**config.mk**
```make
export PLATFORM = ihp-sg13g2
export DESIGN_NAME = display_scan_ctrl
export DESIGN_NICKNAME = d
export VERILOG_FILES = /design/src/rtl/display_scan_ctrl_pkg.sv /design/src/rtl/display_scan_ctrl_timing.sv /design/src/rtl/display_scan_ctrl.sv
export SDC_FILE = /design/constraint.sdc
export NUM_CORES = 1
export LEC_CHECK = 0
export ABC_AREA = 0
export BUFFER_PORTS_ARGS = -buffer_cell sg13g2_buf_4
export CORE_AREA = 18 18 119 162
export CTS_CLUSTER_DIAMETER = 100
export DETAILED_ROUTE_END_ITERATION = 7
export DIE_AREA = 0 0 137 180
export MAX_ROUTING_LAYER = Metal4
export PLACE_DENSITY = 0.95
export SETUP_SLACK_MARGIN = 0.5
export SYNTH_ARGS = -nofsm -noshare
export SYNTH_HDL_FRONTEND = slang
export SYNTH_HIERARCHICAL = 1
export SYNTH_SLANG_ARGS = --single-unit
```
**constraint.sdc**
```tcl
create_clock -name i_clock -period 2.6 [get_ports i_clock]
set_input_delay 0.13 -clock i_clock [delete_from_list [all_inputs] [get_ports i_clock]]
set_output_delay 0.13 -clock i_clock [all_outputs]
set_load 0.02 [all_outputs]
```
**src/rtl/display_scan_ctrl_pkg.sv**
```systemverilog
// Shared definitions for the display scan controller: default raster timing,
// counter/address widths, RGB byte-lane mapping and pipeline payload types.
package display_scan_ctrl_pkg;

    localparam int unsigned DEF_H_ACTIVE = 10;
    localparam int unsigned DEF_H_FP     = 2;
    localparam int unsigned DEF_H_SYNC   = 3;
    localparam int unsigned DEF_H_BP     = 3;
    localparam int unsigned DEF_V_ACTIVE = 10;
    localparam int unsigned DEF_V_FP     = 1;
    localparam int unsigned DEF_V_SYNC   = 2;
    localparam int unsigned DEF_V_BP     = 1;

    localparam int unsigned DEF_H_TOTAL  = DEF_H_ACTIVE + DEF_H_FP + DEF_H_SYNC + DEF_H_BP;
    localparam int unsigned DEF_V_TOTAL  = DEF_V_ACTIVE + DEF_V_FP + DEF_V_SYNC + DEF_V_BP;

    localparam int unsigned CNT_W        = 12;
    localparam int unsigned DEF_ADDR_W   = 20;

    // Buffer word lanes: B=[7:0], G=[15:8], R=[23:16]
    localparam int unsigned LANE_W       = 8;
    localparam int unsigned RGB_W        = 3 * LANE_W;
    localparam int unsigned LANE_B_LSB   = 0;
    localparam int unsigned LANE_G_LSB   = 8;
    localparam int unsigned LANE_R_LSB   = 16;

    typedef struct packed {
        logic [LANE_W-1:0] r;
        logic [LANE_W-1:0] g;
        logic [LANE_W-1:0] b;
    } rgb_t;

    // Control bits carried alongside the pixel through the align pipeline
    typedef struct packed {
        logic de;
        logic hs;
        logic vs;
        logic fs;
    } scan_ctl_t;

    // Assemble a buffer word from its three byte lanes
    function automatic rgb_t rgb_from_lanes(input logic [LANE_W-1:0] r,
                                            input logic [LANE_W-1:0] g,
                                            input logic [LANE_W-1:0] b);
        logic [RGB_W-1:0] w;
        w = '0;
        w[LANE_R_LSB +: LANE_W] = r;
        w[LANE_G_LSB +: LANE_W] = g;
        w[LANE_B_LSB +: LANE_W] = b;
        return rgb_t'(w);
    endfunction

endpackage

```
**src/rtl/display_scan_ctrl_timing.sv**
```systemverilog
// raster_timing_gen: h/v raster counters with active / sync / frame-edge decode.
// Ports:
//   i_clock, i_reset (async, active-high), i_enable (low holds counters at 0)
//   o_active_c  - current position is an active pixel
//   o_hsync_c   - position inside the hsync window
//   o_vsync_c   - position inside the vsync lines
//   o_first_c   - position is h=0, v=0
//   o_last_c    - position is the last cycle of the frame
module raster_timing_gen
    import display_scan_ctrl_pkg::*;
#(
    parameter int unsigned H_ACTIVE = DEF_H_ACTIVE,
    parameter int unsigned H_FP     = DEF_H_FP,
    parameter int unsigned H_SYNC   = DEF_H_SYNC,
    parameter int unsigned H_BP     = DEF_H_BP,
    parameter int unsigned V_ACTIVE = DEF_V_ACTIVE,
    parameter int unsigned V_FP     = DEF_V_FP,
    parameter int unsigned V_SYNC   = DEF_V_SYNC,
    parameter int unsigned V_BP     = DEF_V_BP
)(
    input  logic i_clock,
    input  logic i_reset,
    input  logic i_enable,
    output logic o_active_c,
    output logic o_hsync_c,
    output logic o_vsync_c,
    output logic o_first_c,
    output logic o_last_c
);

    localparam int unsigned H_TOTAL = H_ACTIVE + H_FP + H_SYNC + H_BP;
    localparam int unsigned V_TOTAL = V_ACTIVE + V_FP + V_SYNC + V_BP;
    localparam int unsigned HS_BEG  = H_ACTIVE + H_FP;
    localparam int unsigned HS_END  = HS_BEG + H_SYNC;
    localparam int unsigned VS_BEG  = V_ACTIVE + V_FP;
    localparam int unsigned VS_END  = VS_BEG + V_SYNC;

    logic [CNT_W-1:0] r_h_cnt;
    logic [CNT_W-1:0] r_v_cnt;
    logic             w_h_wrap;
    logic             w_v_wrap;

    assign w_h_wrap = (r_h_cnt == CNT_W'(H_TOTAL - 1));
    assign w_v_wrap = (r_v_cnt == CNT_W'(V_TOTAL - 1));

    // Raster counters; disabled scan parks at the frame origin
    always_ff @(posedge i_clock or posedge i_reset) begin
        if (i_reset) begin
            r_h_cnt <= '0;
            r_v_cnt <= '0;
        end else if (!i_enable) begin
            r_h_cnt <= '0;
            r_v_cnt <= '0;
        end else if (w_h_wrap) begin
            r_h_cnt <= '0;
            r_v_cnt <= w_v_wrap ? '0 : r_v_cnt + CNT_W'(1);
        end else begin
            r_h_cnt <= r_h_cnt + CNT_W'(1);
        end
    end

    assign o_active_c = (r_h_cnt < CNT_W'(H_ACTIVE)) && (r_v_cnt < CNT_W'(V_ACTIVE));
    assign o_hsync_c  = (r_h_cnt >= CNT_W'(HS_BEG)) && (r_h_cnt < CNT_W'(HS_END));
    assign o_vsync_c  = (r_v_cnt >= CNT_W'(VS_BEG)) && (r_v_cnt < CNT_W'(VS_END));
    assign o_first_c  = (r_h_cnt == '0) && (r_v_cnt == '0);
    assign o_last_c   = w_h_wrap && w_v_wrap;

endmodule

```
**src/rtl/display_scan_ctrl.sv**
```systemverilog
// display_scan_ctrl: frame-buffer read-side scanner. Issues one read per active
// pixel, captures the returned RGB word and emits a sync-aligned pixel stream.
// Owns the double-buffer select, swapped only at frame end.
// Ports:
//   i_clock, i_reset (async, active-high), i_enable, i_swap_req
//   i_din_b/g/r        - buffer read data, one clock after o_rd_addr/o_rd_en
//   o_rd_addr, o_rd_en - buffer read request; o_rd_sel picks buffer 1 (0) / 2 (1)
//   o_swap_ack         - one-clock pulse when o_rd_sel toggles
//   o_pix_r/g/b, o_pix_de, o_hsync, o_vsync, o_frame_start - pixel stream
module display_scan_ctrl
    import display_scan_ctrl_pkg::*;
#(
    parameter int unsigned H_ACTIVE = DEF_H_ACTIVE,
    parameter int unsigned H_FP     = DEF_H_FP,
    parameter int unsigned H_SYNC   = DEF_H_SYNC,
    parameter int unsigned H_BP     = DEF_H_BP,
    parameter int unsigned V_ACTIVE = DEF_V_ACTIVE,
    parameter int unsigned V_FP     = DEF_V_FP,
    parameter int unsigned V_SYNC   = DEF_V_SYNC,
    parameter int unsigned V_BP     = DEF_V_BP,
    parameter int unsigned ADDR_W   = DEF_ADDR_W
)(
    input  logic              i_clock,
    input  logic              i_reset,
    input  logic              i_enable,
    input  logic              i_swap_req,
    input  logic [LANE_W-1:0] i_din_b,
    input  logic [LANE_W-1:0] i_din_g,
    input  logic [LANE_W-1:0] i_din_r,
    output logic [ADDR_W-1:0] o_rd_addr,
    output logic              o_rd_en,
    output logic              o_rd_sel,
    output logic              o_swap_ack,
    output logic              o_frame_start,
    output logic [LANE_W-1:0] o_pix_r,
    output logic [LANE_W-1:0] o_pix_g,
    output logic [LANE_W-1:0] o_pix_b,
    output logic              o_pix_de,
    output logic              o_hsync,
    output logic              o_vsync
);

    logic              w_active;
    logic              w_hs;
    logic              w_vs;
    logic              w_first;
    logic              w_last;
    logic [ADDR_W-1:0] w_cur_addr;
    logic              w_swap_now;
    scan_ctl_t         w_ctl0;
    rgb_t              w_din;

    logic [ADDR_W-1:0] r_pix_addr;
    logic [ADDR_W-1:0] r_rd_addr;
    logic              r_swap_pend;
    logic              r_rd_sel;
    logic              r_swap_ack;
    scan_ctl_t         r_ctl1;
    scan_ctl_t         r_ctl2;
    scan_ctl_t         r_ctl3;
    rgb_t              r_pix;

    raster_timing_gen #(
        .H_ACTIVE (H_ACTIVE),
        .H_FP     (H_FP),
        .H_SYNC   (H_SYNC),
        .H_BP     (H_BP),
        .V_ACTIVE (V_ACTIVE),
        .V_FP     (V_FP),
        .V_SYNC   (V_SYNC),
        .V_BP     (V_BP)
    ) u_raster (
        .i_clock    (i_clock),
        .i_reset    (i_reset),
        .i_enable   (i_enable),
        .o_active_c (w_active),
        .o_hsync_c  (w_hs),
        .o_vsync_c  (w_vs),
        .o_first_c  (w_first),
        .o_last_c   (w_last)
    );

    // Running pixel address equals v*H_ACTIVE+h; frame origin restarts it at 0
    assign w_cur_addr = w_first ? '0 : r_pix_addr;

    always_ff @(posedge i_clock or posedge i_reset) begin
        if (i_reset) begin
            r_pix_addr <= '0;
            r_rd_addr  <= '0;
        end else if (!i_enable) begin
            r_pix_addr <= '0;
            r_rd_addr  <= '0;
        end else if (w_active) begin
            r_pix_addr <= w_cur_addr + ADDR_W'(1);
            r_rd_addr  <= w_cur_addr;
        end else begin
            r_rd_addr  <= '0;
        end
    end

    // A request landing on the very last frame cycle swaps without pending
    assign w_swap_now = i_enable && w_last && (r_swap_pend || i_swap_req);

    always_ff @(posedge i_clock or posedge i_reset) begin
        if (i_reset) begin
            r_swap_pend <= 1'b0;
            r_rd_sel    <= 1'b0;
            r_swap_ack  <= 1'b0;
        end else begin
            r_swap_ack <= 1'b0;
            if (w_swap_now) begin
                r_rd_sel    <= ~r_rd_sel;
                r_swap_ack  <= 1'b1;
                r_swap_pend <= 1'b0;
            end else if (i_swap_req) begin
                r_swap_pend <= 1'b1;
            end
        end
    end

    // Stage-0 control word; everything forced low while disabled
    always_comb begin
        w_ctl0    = '0;
        w_ctl0.de = i_enable && w_active;
        w_ctl0.hs = i_enable && w_hs;
        w_ctl0.vs = i_enable && w_vs;
        w_ctl0.fs = i_enable && w_first && w_active;
    end

    assign w_din = rgb_from_lanes(i_din_r, i_din_g, i_din_b);

    // Three-stage align: read issue, buffer latency, pixel capture
    always_ff @(posedge i_clock or posedge i_reset) begin
        if (i_reset) begin
            r_ctl1 <= '0;
            r_ctl2 <= '0;
            r_ctl3 <= '0;
            r_pix  <= '0;
        end else begin
            r_ctl1 <= w_ctl0;
            r_ctl2 <= r_ctl1;
            r_ctl3 <= r_ctl2;
            r_pix  <= r_ctl2.de ? w_din : '0;
        end
    end

    assign o_rd_addr     = r_rd_addr;
    assign o_rd_en       = r_ctl1.de;
    assign o_rd_sel      = r_rd_sel;
    assign o_swap_ack    = r_swap_ack;
    assign o_frame_start = r_ctl3.fs;
    assign o_pix_r       = r_pix.r;
    assign o_pix_g       = r_pix.g;
    assign o_pix_b       = r_pix.b;
    assign o_pix_de      = r_ctl3.de;
    assign o_hsync       = r_ctl3.hs;
    assign o_vsync       = r_ctl3.vs;

endmodule

```
# Word level (Yosys, flattened, before mapping)
# Cells that the tools add are included.
# word_totals
elab_cells,66
output_inout_bits,51
input_bits,28
register_bits,103
# classes
order_cmp,6
mux,14
add_sub_neg,3
reduce_logical,16
n_eq_ne,4
bitwise_logic,1
# ops
operator,n
20-bit 2-to-1 mux,5
12-bit 2-to-1 mux,5
12-bit by 4-bit < comparator with 1-bit output (second input constant),4
12-bit by 1-bit adder with 12-bit output (second input constant),2
12-bit by 4-bit >= comparator with 1-bit output (second input constant),2
12-bit logical NOT,2
24-bit 2-to-1 mux,1
20-bit by 1-bit adder with 20-bit output (second input constant),1
12-bit by 4-bit == test with 1-bit output (second input constant),1
12-bit by 5-bit == test with 1-bit output (second input constant),1
1-bit logical AND,12
2-bit by 1-bit != test with 1-bit output (second input constant),2
1-bit 2-to-1 mux,3
2-bit nonzero test,1
1-bit logical OR,1
1-bit inverter,1

# Depth between registers and ports, before layout
# Gate-level depths: netlist of run 1.
# logic_depth
depth_word,6
ltp_mapped,11

# Modules after synthesis
# Netlist of run 1, hierarchy kept.
# by_module_without_submodules
mod,cells_each,area_each_um2,instances
display_scan_ctrl,281,5749.8,1
raster_timing_gen,158,2569.1,1

# Worst setup path before layout of run 1
# OpenSTA, ideal clock, no wires.
# synth_path
path_type,reg-to-reg
from,register u_raster.r_v_cnt[6]
to,register r_rd_addr[7] (netlist: o_rd_addr[7])
path_slack_ns,0.996
path_buffers,2
stages_incl_launch_ff,9
period_less_slack_ns,1.604
setup_ns,0.117
t_arrival_ns,1.487
cell_sequence,dfrbpq_1 nor4_1 nand2_1 nor4_1 buf_1 nand2_1 nor2_1 buf_1 and2_1
# synth_via
word_cells_on_any_way,7
cone_classes,1 x order compare; 3 x mux; 3 x reduce/logical
# synth_rtl
element,line,text
"start, declared",display_scan_ctrl_timing.sv:39,logic [CNT_W-1:0] r_v_cnt;
"start signal, assigned",display_scan_ctrl_timing.sv:56,r_v_cnt <= w_v_wrap ? '0 : r_v_cnt + CNT_W'(1);
12-bit by 4-bit < comparator with 1-bit output,display_scan_ctrl_timing.sv:62,assign o_active_c = (r_h_cnt < CNT_W'(H_ACTIVE)) && (r_v_cnt < CNT_W'(V_ACTIVE));
1-bit logical AND,display_scan_ctrl_timing.sv:62,
named net w_active,display_scan_ctrl.sv:43,logic w_active;
20-bit 2-to-1 mux,display_scan_ctrl.sv:93,end else if (w_active) begin
20-bit 2-to-1 mux,display_scan_ctrl.sv:90,end else if (!i_enable) begin
"end signal, assigned",display_scan_ctrl.sv:95,r_rd_addr <= w_cur_addr;
"end, declared",display_scan_ctrl.sv:54,logic [ADDR_W-1:0] r_rd_addr;
# The timed path passes the listed nets, and every way through them passes these cells.
# A chain may end at the register's enable or synchronous reset.

# Worst setup path after layout of run 1
# layout_path
from,register u_raster.r_h_cnt[8]
to,register r_pix_addr[7]
# layout_via
word_cells_on_any_way,9
cone_classes,1 x add/sub; 1 x order compare; 1 x eq/ne; 3 x mux; 3 x reduce/logical
# layout_rtl
element,line,text
"start, declared",display_scan_ctrl_timing.sv:38,logic [CNT_W-1:0] r_h_cnt;
"start signal, assigned",display_scan_ctrl_timing.sv:58,r_h_cnt <= r_h_cnt + CNT_W'(1);
12-bit by 4-bit < comparator with 1-bit output,display_scan_ctrl_timing.sv:62,
1-bit logical AND,display_scan_ctrl_timing.sv:62,
named net w_active,display_scan_ctrl.sv:43,
2-bit by 1-bit != test with 1-bit output (no line),--,
"end signal, assigned",display_scan_ctrl.sv:94,r_pix_addr <= w_cur_addr + ADDR_W'(1);
"end, declared",display_scan_ctrl.sv:53,logic [ADDR_W-1:0] r_pix_addr;
# The timed path passes the listed nets, and every way through them passes these cells. The select of a mux whose other input is x is not followed.

==> summary.txt, run 1 <==
OUTCOME
-------------------------------------------------------------------------------------
Run status                                                               finished with violations
Failing checks                                                           fanout limit

SETUP PATH
-------------------------------------------------------------------------------------
Reg2Reg Launch Point                                                     u_raster/r_h_cnt[8]
Reg2reg end                                                              r_pix_addr[7]
CP startpoint kind                                                               flop
Endpoint kind of the worst setup timing path                                     flop
Largest fanout on the critical path                                                 7
Data required time at the worst endpoint                                      2.77 ns
CP Data Arrival Time                                                          2.14 ns
Kind of critical path                                                    flop to flop
Flop-to-flop setup slack                                                      0.62 ns
Number of cells traversed by the worst register-to-register path                   11

MIN PATH
-------------------------------------------------------------------------------------
Min-delay src                                                                i_enable
End point of the worst hold path                                         r_pix_addr[0]
Hold depth                                                                          3
Tightest Hold Check Type                                                 input port to flop

DRT
-------------------------------------------------------------------------------------
Initial DRC count                                                                 435
Routed wire length                                                       19,140 microns
Count of TritonRoute iterations in the first routing pass                           4
Number of design rule violations left after detail routing                          0
WL Metal2                                                                10,030 microns
Count of nets left with antenna violations after detail routing                     0
Metal4 WL post-DR                                                        1838 microns
Routed len/inst                                                          32.54 microns
Via count                                                                       4,084
Routed length on Metal3                                                  7266 microns
Via-per-instance ratio                                                          6.946

STA
-------------------------------------------------------------------------------------
Number of max-fanout violations in the final report                                 1
Unrepaired setup endpoints after global routing                                   yes
Fin Setup TNS                                                                    0 ns
Fin crit share                                                                 0.7604
Setup-failing EPs final                                                             0
Final Hold Viols                                                                    0
Final max-slew violation count                                                      0
Clock period minus final worst setup slack                                   1.977 ns
Transition time at the pin with the least slew margin                       0.5197 ns
Slew HR                                                                        0.7927
Final Skew                                                                 0.01330 ns
Fmax achieved                                                               505.8 MHz

POWER
-------------------------------------------------------------------------------------
Worst ir drop on vdd                                                         5.523 mV
Static leakage                                                               316.7 nW
Ratio of total power to cell area                                        357.8 nW/um^2

FINISH
-------------------------------------------------------------------------------------
Synthesis-to-layout area growth                                                29.51%
Nets                                                                              609
Layout cell share with drive strength beyond 1                                 0.1922
Area of all placed cells without fillers                                 10,770 sq um
Commonest cells after routing, fill and taps aside                       103 x dfrbpq_1, 78 x buf_4, 54 x and2_1, 40 x nor2_1, 39 x buf_1
Most frequent standard cell in the layout excluding fill and tap cells       dfrbpq_1
Count of antenna diodes in the layout                                               0

CTS
-------------------------------------------------------------------------------------
Master cell of the clock root buffer                                            buf_8
Number of buffers on the longest clock path                                         2
H-Tree Depth                                                                        4
Sink count of the clock tree                                                      103
Reg clk slew, reported paths                                                  0.03 ns
TritonCTS Buffers                                                                  17
Worst-skew pair later-pin latency                                             0.30 ns
CTS tree                                                                        built

SYNTHESIS
-------------------------------------------------------------------------------------
Syn Std Cell Area                                                          8319 sq um
Instance count of the mapped netlist                                              439
Largest area contributor in the netlist                                      dfrbpq_1
Synth unique cells                                                                 33
Dominant cells by area after synthesis                                   dfrbpq_1 61%, and2_1 5.9%, nor2_1 3.5%
Top cell type's share of synthesized area                                      0.6066
Warning count from the yosys run                                                    4
Proportion of synthesized chip area in sequential cells                        0.6066
Post-synthesis area per instance                                          18.95 sq um
Register bit count reported by yosys                                              103
Syn Nets                                                                          467

DIE
-------------------------------------------------------------------------------------
Starting Density                                                               0.5929
Die height                                                                180 microns
Die Width                                                                 137 microns
Core region area                                                         14,030 sq um
Area of the die                                                          24,660 sq um
Number of top-level pins                                                           79
Number of placement rows                                                           37
TAP cells                                                                           0

PLACED DESIGN
-------------------------------------------------------------------------------------
Number of buffers added on ports                                                   78
Global placement routability congestion                                        0.6965
Final HPWL from detailed placement                                       11,860 microns
Standard cell area after detailed placement                                9538 sq um

GLOBAL ROUTE
-------------------------------------------------------------------------------------
Initial antenna violation count                                                     0
Aggregate global-route resource usage                                          0.1505
First-pass GRT wire length                                               29,620 microns
Global routing usage on Metal2                                                 0.3085
Number of global-route vias before repair                                       3,811
Global route overflow                                                               0
Metal4 routing resource usage after global routing                           0.008927
Pin count of the biggest net entering global routing                               17
Global routing Metal3 resource utilization                                     0.1380
Peak-usage layer in the global routing report                                  Metal2

JOB
-------------------------------------------------------------------------------------
Number of violations of the max-capacitance limit                                   0

==> state kept, by name, summed over array words and instances (netlist names), 3 cells and up <==
name	count
o_pix_b	8
o_pix_g	8
o_pix_r	8
o_rd_addr	20
r_ctl1	3
r_ctl2	4
r_pix_addr	20
u_raster/r_h_cnt	12
u_raster/r_v_cnt	12
==> cells in the mapped netlist <==
| cell type | number |
|---|---|
| dfrbpq_1 | 103 |
| and2_1 | 54 |
| nor2_1 | 40 |
| nand2_1 | 33 |
| a21oi_1 | 21 |
| inv_1 | 21 |
| nand3_1 | 17 |
| nand4_1 | 17 |
| o21ai_1 | 16 |
| nor3_1 | 15 |
| buf_1 | 11 |
| mux2_1 | 11 |
| nor4_1 | 8 |
| nor2b_1 | 7 |
| xor2_1 | 7 |
| nand2b_1 | 6 |
| nand3b_1 | 6 |
| xnor2_1 | 6 |
| and4_1 | 5 |
| a22oi_1 | 4 |
| buf_4 | 4 |
| nor4_2 | 4 |
| buf_2 | 3 |
| or2_1 | 3 |
| or3_1 | 3 |
| a221oi_1 | 2 |
| and3_1 | 2 |
| buf_8 | 2 |
| mux2_2 | 2 |
| nor3_2 | 2 |
| or4_1 | 2 |
| inv_2 | 1 |
| or3_2 | 1 |
==> power breakdown <==
| part | internal, mW | switching [mW] | total [mW] |
|---|---|---|---|
| Clock | 0.932 | 0.488 | 1.42 |
| Combinational | 0.0982 | 0.128 | 0.226 |
| Sequential | 2.19 | 0.0220 | 2.21 |
| Total | 3.22 | 0.638 | 3.86 |
==> worst max-delay path by stage <==
stage	startpoint	endpoint	slack, ns
finish	u_raster/r_h_cnt[8]	r_pix_addr[7]	0.62
detailed placement	u_raster/r_v_cnt[6]	r_pix_addr[14]	0.57
global route	u_raster/r_v_cnt[10]	r_pix_addr[7]	0.47
global placement	u_raster/r_v_cnt[6]	r_pix_addr[12]	0.71
CTS	u_raster/r_v_cnt[10]	r_pix_addr[14]	0.52
floorplan	i_reset	o_frame_start	0.89
==> worst max-delay path, stage by stage (launching register included) <==
cell	delay, ns
dfrbpq_1	0.21
nor4_2	0.25
nand2_1	0.14
nor4_2	0.22
buf_2	0.18
inv_1	0.11
buf_1	0.17
buf_1	0.18
nor2_1	0.09
mux2_2	0.13
a22oi_1	0.09
nor2_1	0.09
==> metrics by stage <==
stage            util  instances  hold WS, ns  setup slack [ns]  total power, mW
5_1_grt        0.7679        588     0.006610            0.4714            3.943
6_report       0.7679        588      0.01883            0.6229            3.855
4_1_cts        0.7643        587      0.01616            0.5235            3.832
3_3_place_gp   0.6798        538       0.1852            0.7065            2.406
2_1_floorplan       -        439       0.1836            0.8909            2.326
3_5_place_dp   0.6798        538       0.1842            0.5696            2.417
==> routing by layer <==
metal / vias to the layer above / share of wire
Metal1: 1871 / -
Metal2: 1936 / 0.52
Metal5: - / 0
Metal3: 277 / 0.38
Metal4: 0 / 0.096
==> layout make-up <==
class,count,area [sq um]
inverter,22,121.6
timing repair buffer,143,1818
multi-input combinational,294,2990
clock inverter,9,48.99
fill,442,3257
sequential,103,5046
clock buffer,17,749.3
==> what timing repair did <==
item,CTS,global route
pin swaps,0,1
hold buffers,23,0
setup buffers,0,1
resized for setup,1,6
endpoints found under the hold margin,23,0
setup endpoints to repair,1,25
==> cells by family (layout without fill, tap and decap cells) <==
kind of cell,count (synthesis),after routing,share of synthesized area
flops,103,103,0.6066
mux,13,13,0.02879
compound gates,43,43,0.04906
buf+inv,42,191,0.04013
simple gates,225,225,0.2528
xor+xnor,13,13,0.02268
No activity file was read; power rests on OpenSTA's default activity.
==> run 2: changes to the inputs <==
- CORE_AREA: 18 18 119 162 -> 18 18 127 174
- DIE_AREA: 0 0 137 180 -> 0 0 145 192
- PLACE_DENSITY: 0.95 -> 0.87
- clock period: 2.6 -> 1.6 ns (I/O delays scaled with it)
==> run 2 against run 1 <==
Net effect: the flow still finishes with violations (fanout limit); global-route usage shrank 1.8 points; sequential cell count stayed put; count of clock-buffer cells in the layout rose by 6; worst setup slack worse by 0.61 ns; die area rose by 13%; critical endpoint unchanged; largest cell class unchanged; highest routed layer unchanged.
==> summary.txt, run 2 (same netlist as run 1, synthesis figures left out) <==
OUTCOME
----------------------------------------------------------------------------------------
Run status                                                                  finished with violations
Failing checks                                                              fanout limit

FINISH
----------------------------------------------------------------------------------------
Core utilization of the finished layout                                           0.7201
Synthesis-to-layout area growth                                                   45.52%
Commonest cells after routing, fill and taps aside                          85 x buf_1, 83 x dfrbpq_1, 82 x buf_4, 54 x and2_1, 32 x nor2_1
Nets                                                                                 691
Register area                                                                 5082 sq um
Count of antenna diodes in the layout                                                  0
Layout cell share with drive strength beyond 1                                    0.3240
Total of fill cells in the finished design                                           620
Most frequent standard cell in the layout excluding fill and tap cells             buf_1
Area of the multi-input gates                                                 3226 sq um

SETUP PATH
----------------------------------------------------------------------------------------
Reg2Reg Launch Point                                                        u_raster/r_v_cnt[9]
Endpoint kind of the worst setup timing path                                        flop
Reg2reg end                                                                 r_pix_addr[7]
Largest fanout on the critical path                                                    5
Flop-to-flop setup slack                                                         0.01 ns
Kind of critical path                                                       flop to flop
Data required time at the worst endpoint                                         1.76 ns
CP Data Arrival Time                                                             1.74 ns
Sum of buffers and inverters on the critical path                                      3
Number of cells traversed by the worst register-to-register path                      11
Ordered cell list for the critical path                                     nor4_2, buf_2, nand2_2, nor2_2, and4_2, buf_8, nor4_2, buf_2, mux2_2, a22oi_1, nor2_1
Worst path slowest cell                                                           and4_2
CP startpoint kind                                                                  flop
Category of cells accounting for the largest share of critical-path delay   simple AND/OR/NAND/NOR gates
Max stage delay on crit path                                                     0.23 ns

CTS
----------------------------------------------------------------------------------------
Sink count of the clock tree                                                         103
Master cell of the clock root buffer                                               buf_8
Reg clk slew, reported paths                                                     0.03 ns
Worst-skew pair later-pin latency                                                0.30 ns
H-Tree Depth                                                                           4
TritonCTS Buffers                                                                     17
CTS tree                                                                           built
Number of buffers on the longest clock path                                            2

DRT
----------------------------------------------------------------------------------------
Count of TritonRoute iterations in the first routing pass                              4
Count of nets left with antenna violations after detail routing                        0
Routed wire length                                                          20,420 microns
Initial DRC count                                                                    346
Metal4 WL post-DR                                                           2369 microns
Via count                                                                          4,432
Via-per-instance ratio                                                             6.556
Routed len/inst                                                             30.20 microns
WL Metal2                                                                   11,290 microns
Number of design rule violations left after detail routing                             0
Routed length on Metal3                                                     6758 microns

DIE
----------------------------------------------------------------------------------------
Starting Density                                                                  0.4948
Die Width                                                                    145 microns
Core region area                                                            16,810 sq um
TAP cells                                                                              0
Die height                                                                   192 microns
Number of top-level pins                                                              79
Area of the die                                                             27,840 sq um
Number of placement rows                                                              41

STA
----------------------------------------------------------------------------------------
Transition time at the pin with the least slew margin                          0.2712 ns
Fmax achieved                                                                  629.8 MHz
Final Skew                                                                   0.005498 ns
Final max-slew violation count                                                         0
Clock period minus final worst setup slack                                      1.588 ns
Fin crit share                                                                    0.9923
Number of max-fanout violations in the final report                                    1
Final Hold Viols                                                                       0
Fin Setup TNS                                                                       0 ns
Unrepaired setup endpoints after global routing                                      yes
Slew HR                                                                           0.8918
Setup-failing EPs final                                                                0

PLACED DESIGN
----------------------------------------------------------------------------------------
Final HPWL from detailed placement                                          12,230 microns
Number of buffers added on ports                                                      78
Global placement routability congestion                                           0.7122

GLOBAL ROUTE
----------------------------------------------------------------------------------------
Pin count of the biggest net entering global routing                                  17
Initial antenna violation count                                                        0
Number of global-route vias before repair                                          3,940
Aggregate global-route resource usage                                             0.1321
First-pass GRT wire length                                                  29,350 microns
Global route overflow                                                                  0

POWER
----------------------------------------------------------------------------------------
Static leakage                                                                  426.0 nW
Ratio of total power to cell area                                           530.8 nW/um^2
Worst ir drop on vdd                                                            6.884 mV

JOB
----------------------------------------------------------------------------------------
Number of violations of the max-capacitance limit                                      0

MIN PATH
----------------------------------------------------------------------------------------
Tightest Hold Check Type                                                    input port to asynchronous set/reset pin

==> run 2: cell count changes in the layout (fill, tap and decap cells not counted), sizes merged <==
cell and delta:
buf +85, dlygate4sd3 +3
==> run 2: worst reg2reg max path, stage delays in order, from the launching register on <==
cell and delay (ns):
dfrbpq_2 0.19, nor4_2 0.18, buf_2 0.12, nand2_2 0.08, nor2_2 0.06, and4_2 0.23, buf_8 0.11, nor4_2 0.05
buf_2 0.10, mux2_2 0.15, a22oi_1 0.08, nor2_1 0.11
==> run 2: worst max path at each step <==
stage	cells after the start	slack [ns]	endpoint	start
3_3_place_gp	10	0.1	r_pix_addr[15]	u_raster/r_h_cnt[8]
3_5_place_dp	10	0.04	r_pix_addr[16]	u_raster/r_h_cnt[9]
4_1_cts	10	0.18	r_pix_addr[15]	u_raster/r_v_cnt[5]
2_1_floorplan	9	0.20	r_pix_addr[14]	u_raster/r_h_cnt[9]
5_1_grt	11	-0.07	r_pix_addr[7]	u_raster/r_v_cnt[9]
6_report	11	0.01	r_pix_addr[7]	u_raster/r_v_cnt[9]
==> run 2: repair_timing <==
action / CTS / global route
endpoints found under the setup margin: 59 / 65
hold endpoints to repair: 26 / 0
pin swaps: 26 / 23
setup buffers: 49 / 10
hold buffers: 26 / 0
gates resized for setup: 52 / 50
==> run 2: routing by layer <==
layer | vias up | GRT usage | share of wire
Metal4 | 0 | 0.006766 | 0.12
Metal5 | - | - | 0
Metal2 | 2034 | 0.2913 | 0.55
Metal1 | 2047 | - | -
Metal3 | 351 | 0.1071 | 0.33
==> run 2: layout make-up <==
type,count,share of cell area
clock buffer,23,0.06550
sequential,103,0.4198
multi-input combinational,294,0.2665
inverter,22,0.01154
timing repair buffer,225,0.2326
clock inverter,9,0.004047
==> run 2: per-stage QoR <==
step / area (sq um) / hold slack, ns / std cells / setup WS, ns / power (mW)
floorplan: 8595 / 0.1713 / 439 / 0.2025 / 3.820
global placement: 9847 / 0.1848 / 559 / 0.09993 / 3.943
detailed placement: 9847 / 0.1842 / 559 / 0.04343 / 3.959
CTS: 11690 / 0.05499 / 666 / 0.1788 / 6.364
global route: 12110 / 0.06168 / 676 / -0.07358 / 6.585
finish: 12110 / 0.06950 / 676 / 0.01225 / 6.425
==> run 2: power by group <==
part | switching (mW) | total [mW] | internal [mW]
Clock | 0.767 | 2.32 | 1.56
Combinational | 0.245 | 0.511 | 0.265
Sequential | 0.0332 | 3.59 | 3.56
==> run 3: changes to the inputs <==
- CORE_AREA: 18 18 127 174 -> 18 18 127 173
- DIE_AREA: 0 0 145 192 -> 0 0 145 191
- PLACE_DENSITY: 0.87 -> 0.86
- SYNTH_HIERARCHICAL: 1 -> unset
==> run 3 against run 2 <==
Net effect: the flow still finishes with violations (fanout limit); global-route usage decreased by 0.45 points; sequential power is essentially flat; hold slack improved by 0.063 ns; register-to-register slack gained 0.22 ns; die area shrank 0.52%; core utilization is 0.71 points lower; final area fell by 3.4%; wire length down 2.4%; clock power barely moved; synthesized area fell by 3.3%.
==> summary.txt, run 3 <==
OUTCOME
----------------------------------------------------------------------------------------
Run status                                                                  finished with violations
Failing checks                                                              fanout limit

GLOBAL ROUTE
----------------------------------------------------------------------------------------
Global route overflow                                                                  0
Aggregate global-route resource usage                                             0.1275
First-pass GRT wire length                                                  28,090 microns
Initial antenna violation count                                                        0
Pin count of the biggest net entering global routing                                  17
Number of global-route vias before repair                                          3,716

DIE
----------------------------------------------------------------------------------------
Number of placement rows                                                              40
Number of top-level pins                                                              79
Starting Density                                                                  0.4904
Area of the die                                                             27,700 sq um
Core region area                                                            16,400 sq um
Die height                                                                   191 microns
TAP cells                                                                              0
Die Width                                                                    145 microns

SETUP PATH
----------------------------------------------------------------------------------------
Flop-to-flop setup slack                                                         0.23 ns
Reg2Reg Launch Point                                                        u_raster.r_h_cnt[11]
Kind of critical path                                                       flop to flop
Largest fanout on the critical path                                                    3
Ordered cell list for the critical path                                     nor4_2, nand4_1, buf_2, buf_8, or3_1, nor3_2, xor2_1
Worst setup path startpoint                                                 u_raster.r_h_cnt[11]
Data required time at the worst endpoint                                         1.77 ns
Sum of buffers and inverters on the critical path                                      2
Logic depth of the worst setup path including buffers                                  7
CP Data Arrival Time                                                             1.54 ns
Number of cells traversed by the worst register-to-register path                       7
CP startpoint kind                                                                  flop
Termination of the worst setup path                                             o_rd_sel
Reg2reg end                                                                     o_rd_sel
Max stage delay on crit path                                                     0.23 ns
Endpoint kind of the worst setup timing path                                        flop
Worst path slowest cell                                                           nor4_2
Category of cells accounting for the largest share of critical-path delay   simple AND/OR/NAND/NOR gates

SYNTHESIS
----------------------------------------------------------------------------------------
Dominant cells by area after synthesis                                      dfrbpq_1 63%, and2_1 6.0%, nor2_1 3.7%
Proportion of synthesized chip area in sequential cells                           0.6273
Register bit count reported by yosys                                                 103
Commonest cells in the synthesized netlist                                  103 x dfrbpq_1, 53 x and2_1, 41 x nor2_1
Top cell type's share of synthesized area                                         0.6273
Library cell with the highest instance count after synthesis                    dfrbpq_1
Largest area contributor in the netlist                                         dfrbpq_1
Syn Nets                                                                             441
Warning count from the yosys run                                                       1
Synth unique cells                                                                    29
Post-synthesis area per instance                                             19.48 sq um
Instance count of the mapped netlist                                                 413
Syn Std Cell Area                                                             8043 sq um
Most common flop cell mapped by yosys                                           dfrbpq_1

STA
----------------------------------------------------------------------------------------
Slew HR                                                                           0.8990
Number of max-fanout violations in the final report                                    1
Final Hold Viols                                                                       0
Final max-slew violation count                                                         0
Clock period minus final worst setup slack                                      1.369 ns
Fmax achieved                                                                  730.5 MHz
Unrepaired setup endpoints after global routing                                      yes
Transition time at the pin with the least slew margin                          0.2532 ns
Fin crit share                                                                    0.8556
Setup-failing EPs final                                                                0
Fin Setup TNS                                                                       0 ns
Final Skew                                                                   0.007114 ns

CTS
----------------------------------------------------------------------------------------
Worst-skew pair later-pin latency                                                0.30 ns
Reg clk slew, reported paths                                                     0.03 ns
Master cell of the clock root buffer                                               buf_8
H-Tree Depth                                                                           4
Sink count of the clock tree                                                         103
Number of buffers on the longest clock path                                            2
CTS tree                                                                           built
TritonCTS Buffers                                                                     17

POWER
----------------------------------------------------------------------------------------
Worst ir drop on vdd                                                            5.966 mV
Ratio of total power to cell area                                           542.7 nW/um^2
Static leakage                                                                  422.1 nW
Total power draw                                                                6.346 mW

FINISH
----------------------------------------------------------------------------------------
Most frequent standard cell in the layout excluding fill and tap cells             buf_1
Synthesis-to-layout area growth                                                   45.39%
Commonest cells after routing, fill and taps aside                          93 x buf_1, 81 x buf_4, 76 x dfrbpq_1, 51 x and2_1, 36 x nor2_1
Nets                                                                                 669
Register area                                                                 5095 sq um
Area of the multi-input gates                                                 2916 sq um
Layout cell share with drive strength beyond 1                                    0.3028
Count of antenna diodes in the layout                                                  0
Total of fill cells in the finished design                                           589

DRT
----------------------------------------------------------------------------------------
Via count                                                                          4,195
Number of design rule violations left after detail routing                             0
WL Metal2                                                                   11,110 microns
Routed length on Metal3                                                     7049 microns
Routed wire length                                                          19,930 microns
Count of TritonRoute iterations in the first routing pass                              5
Highest routing layer actually used                                               Metal4
Via-per-instance ratio                                                             6.414
Count of nets left with antenna violations after detail routing                        0
Routed len/inst                                                             30.47 microns
Initial DRC count                                                                    392
Metal4 WL post-DR                                                           1765 microns

PLACED DESIGN
----------------------------------------------------------------------------------------
Final HPWL from detailed placement                                          11,160 microns
Global placement routability congestion                                           0.7065
Number of buffers added on ports                                                      78

JOB
----------------------------------------------------------------------------------------
Number of violations of the max-capacitance limit                                      0

MIN PATH
----------------------------------------------------------------------------------------
Tightest Hold Check Type                                                    input port to asynchronous set/reset pin

run 3: cell types whose count changed after synthesis, moves of 5 or more:
cell | previous run | this run
inv_1 | 21 | 12
nor3_1 | 15 | 5
nand2b_1 | 6 | 0
nor2b_1 | 7 | 2
nand2_1 | 33 | 26
o21ai_1 | 16 | 24
a21oi_1 | 21 | 27
mux2_1 | 11 | 1
run 3: timing repair:
action	in CTS	in global routing
endpoints found under the setup margin	60	63
endpoints found under the hold margin	26	0
pin swaps	39	31
resized for setup	48	39
hold buffers	26	0
setup buffers	54	24
run 3: cell type report:
type                       count  area share
sequential                   103      0.4357
multi-input combinational    280      0.2493
timing repair buffer         227      0.2369
clock buffer                  23     0.06780
inverter                      12    0.006051
clock inverter                 9    0.004189
run 3: cells by family after synthesis:
logic type,count (synthesis),share of synthesized area
compound gates,53,0.06022
xor+xnor,19,0.03429
buf+inv,30,0.02933
flops,103,0.6273
mux,1,0.002256
simple gates,207,0.2466
run 3: worst reg2reg max path, stage by stage (launching register included):
cell and delay [ns]:
dfrbpq_2 0.19, nor4_2 0.23, nand4_1 0.16, buf_2 0.14, buf_8 0.10, or3_1 0.16
nor3_2 0.12, xor2_1 0.14
run 3: worst min-delay path by stage:
stage | cells past startpoint | from | endpoint
2_1_floorplan | 1 | i_din_r[6] | o_pix_r[6]
3_3_place_gp | 0 | r_ctl2[1] | o_vsync
4_1_cts | 3 | i_reset | o_rd_addr[1]
5_1_grt | 3 | i_reset | o_rd_addr[1]
3_5_place_dp | 0 | r_ctl2[2] | o_hsync
6_report | 3 | i_reset | r_pix_addr[1]
run 3: stage by stage:
stage,area [sq um],setup WS (ns),std cells,hold slack (ns),util
floorplan,8138,0.4384,413,0.1665,-
global placement,9404,0.2411,518,0.1837,0.5733
detailed placement,9404,0.2087,518,0.1842,0.5733
CTS,11310,0.3829,630,0.09573,0.6896
global route,11690,0.1707,654,0.1216,0.7129
finish,11690,0.2311,654,0.1321,0.7129
run 3: routing by layer:
| metal | global-route usage | vias up |
|---|---|---|
| Metal1 | - | 1976 |
| Metal5 | - | - |
| Metal4 | 0.003538 | 0 |
| Metal2 | 0.2756 | 1963 |
| Metal3 | 0.1097 | 256 |
run 3: power breakdown:
group | internal [mW] | switching (mW)
Sequential | 3.54 | 0.0198
Combinational | 0.231 | 0.218
Clock | 1.56 | 0.778
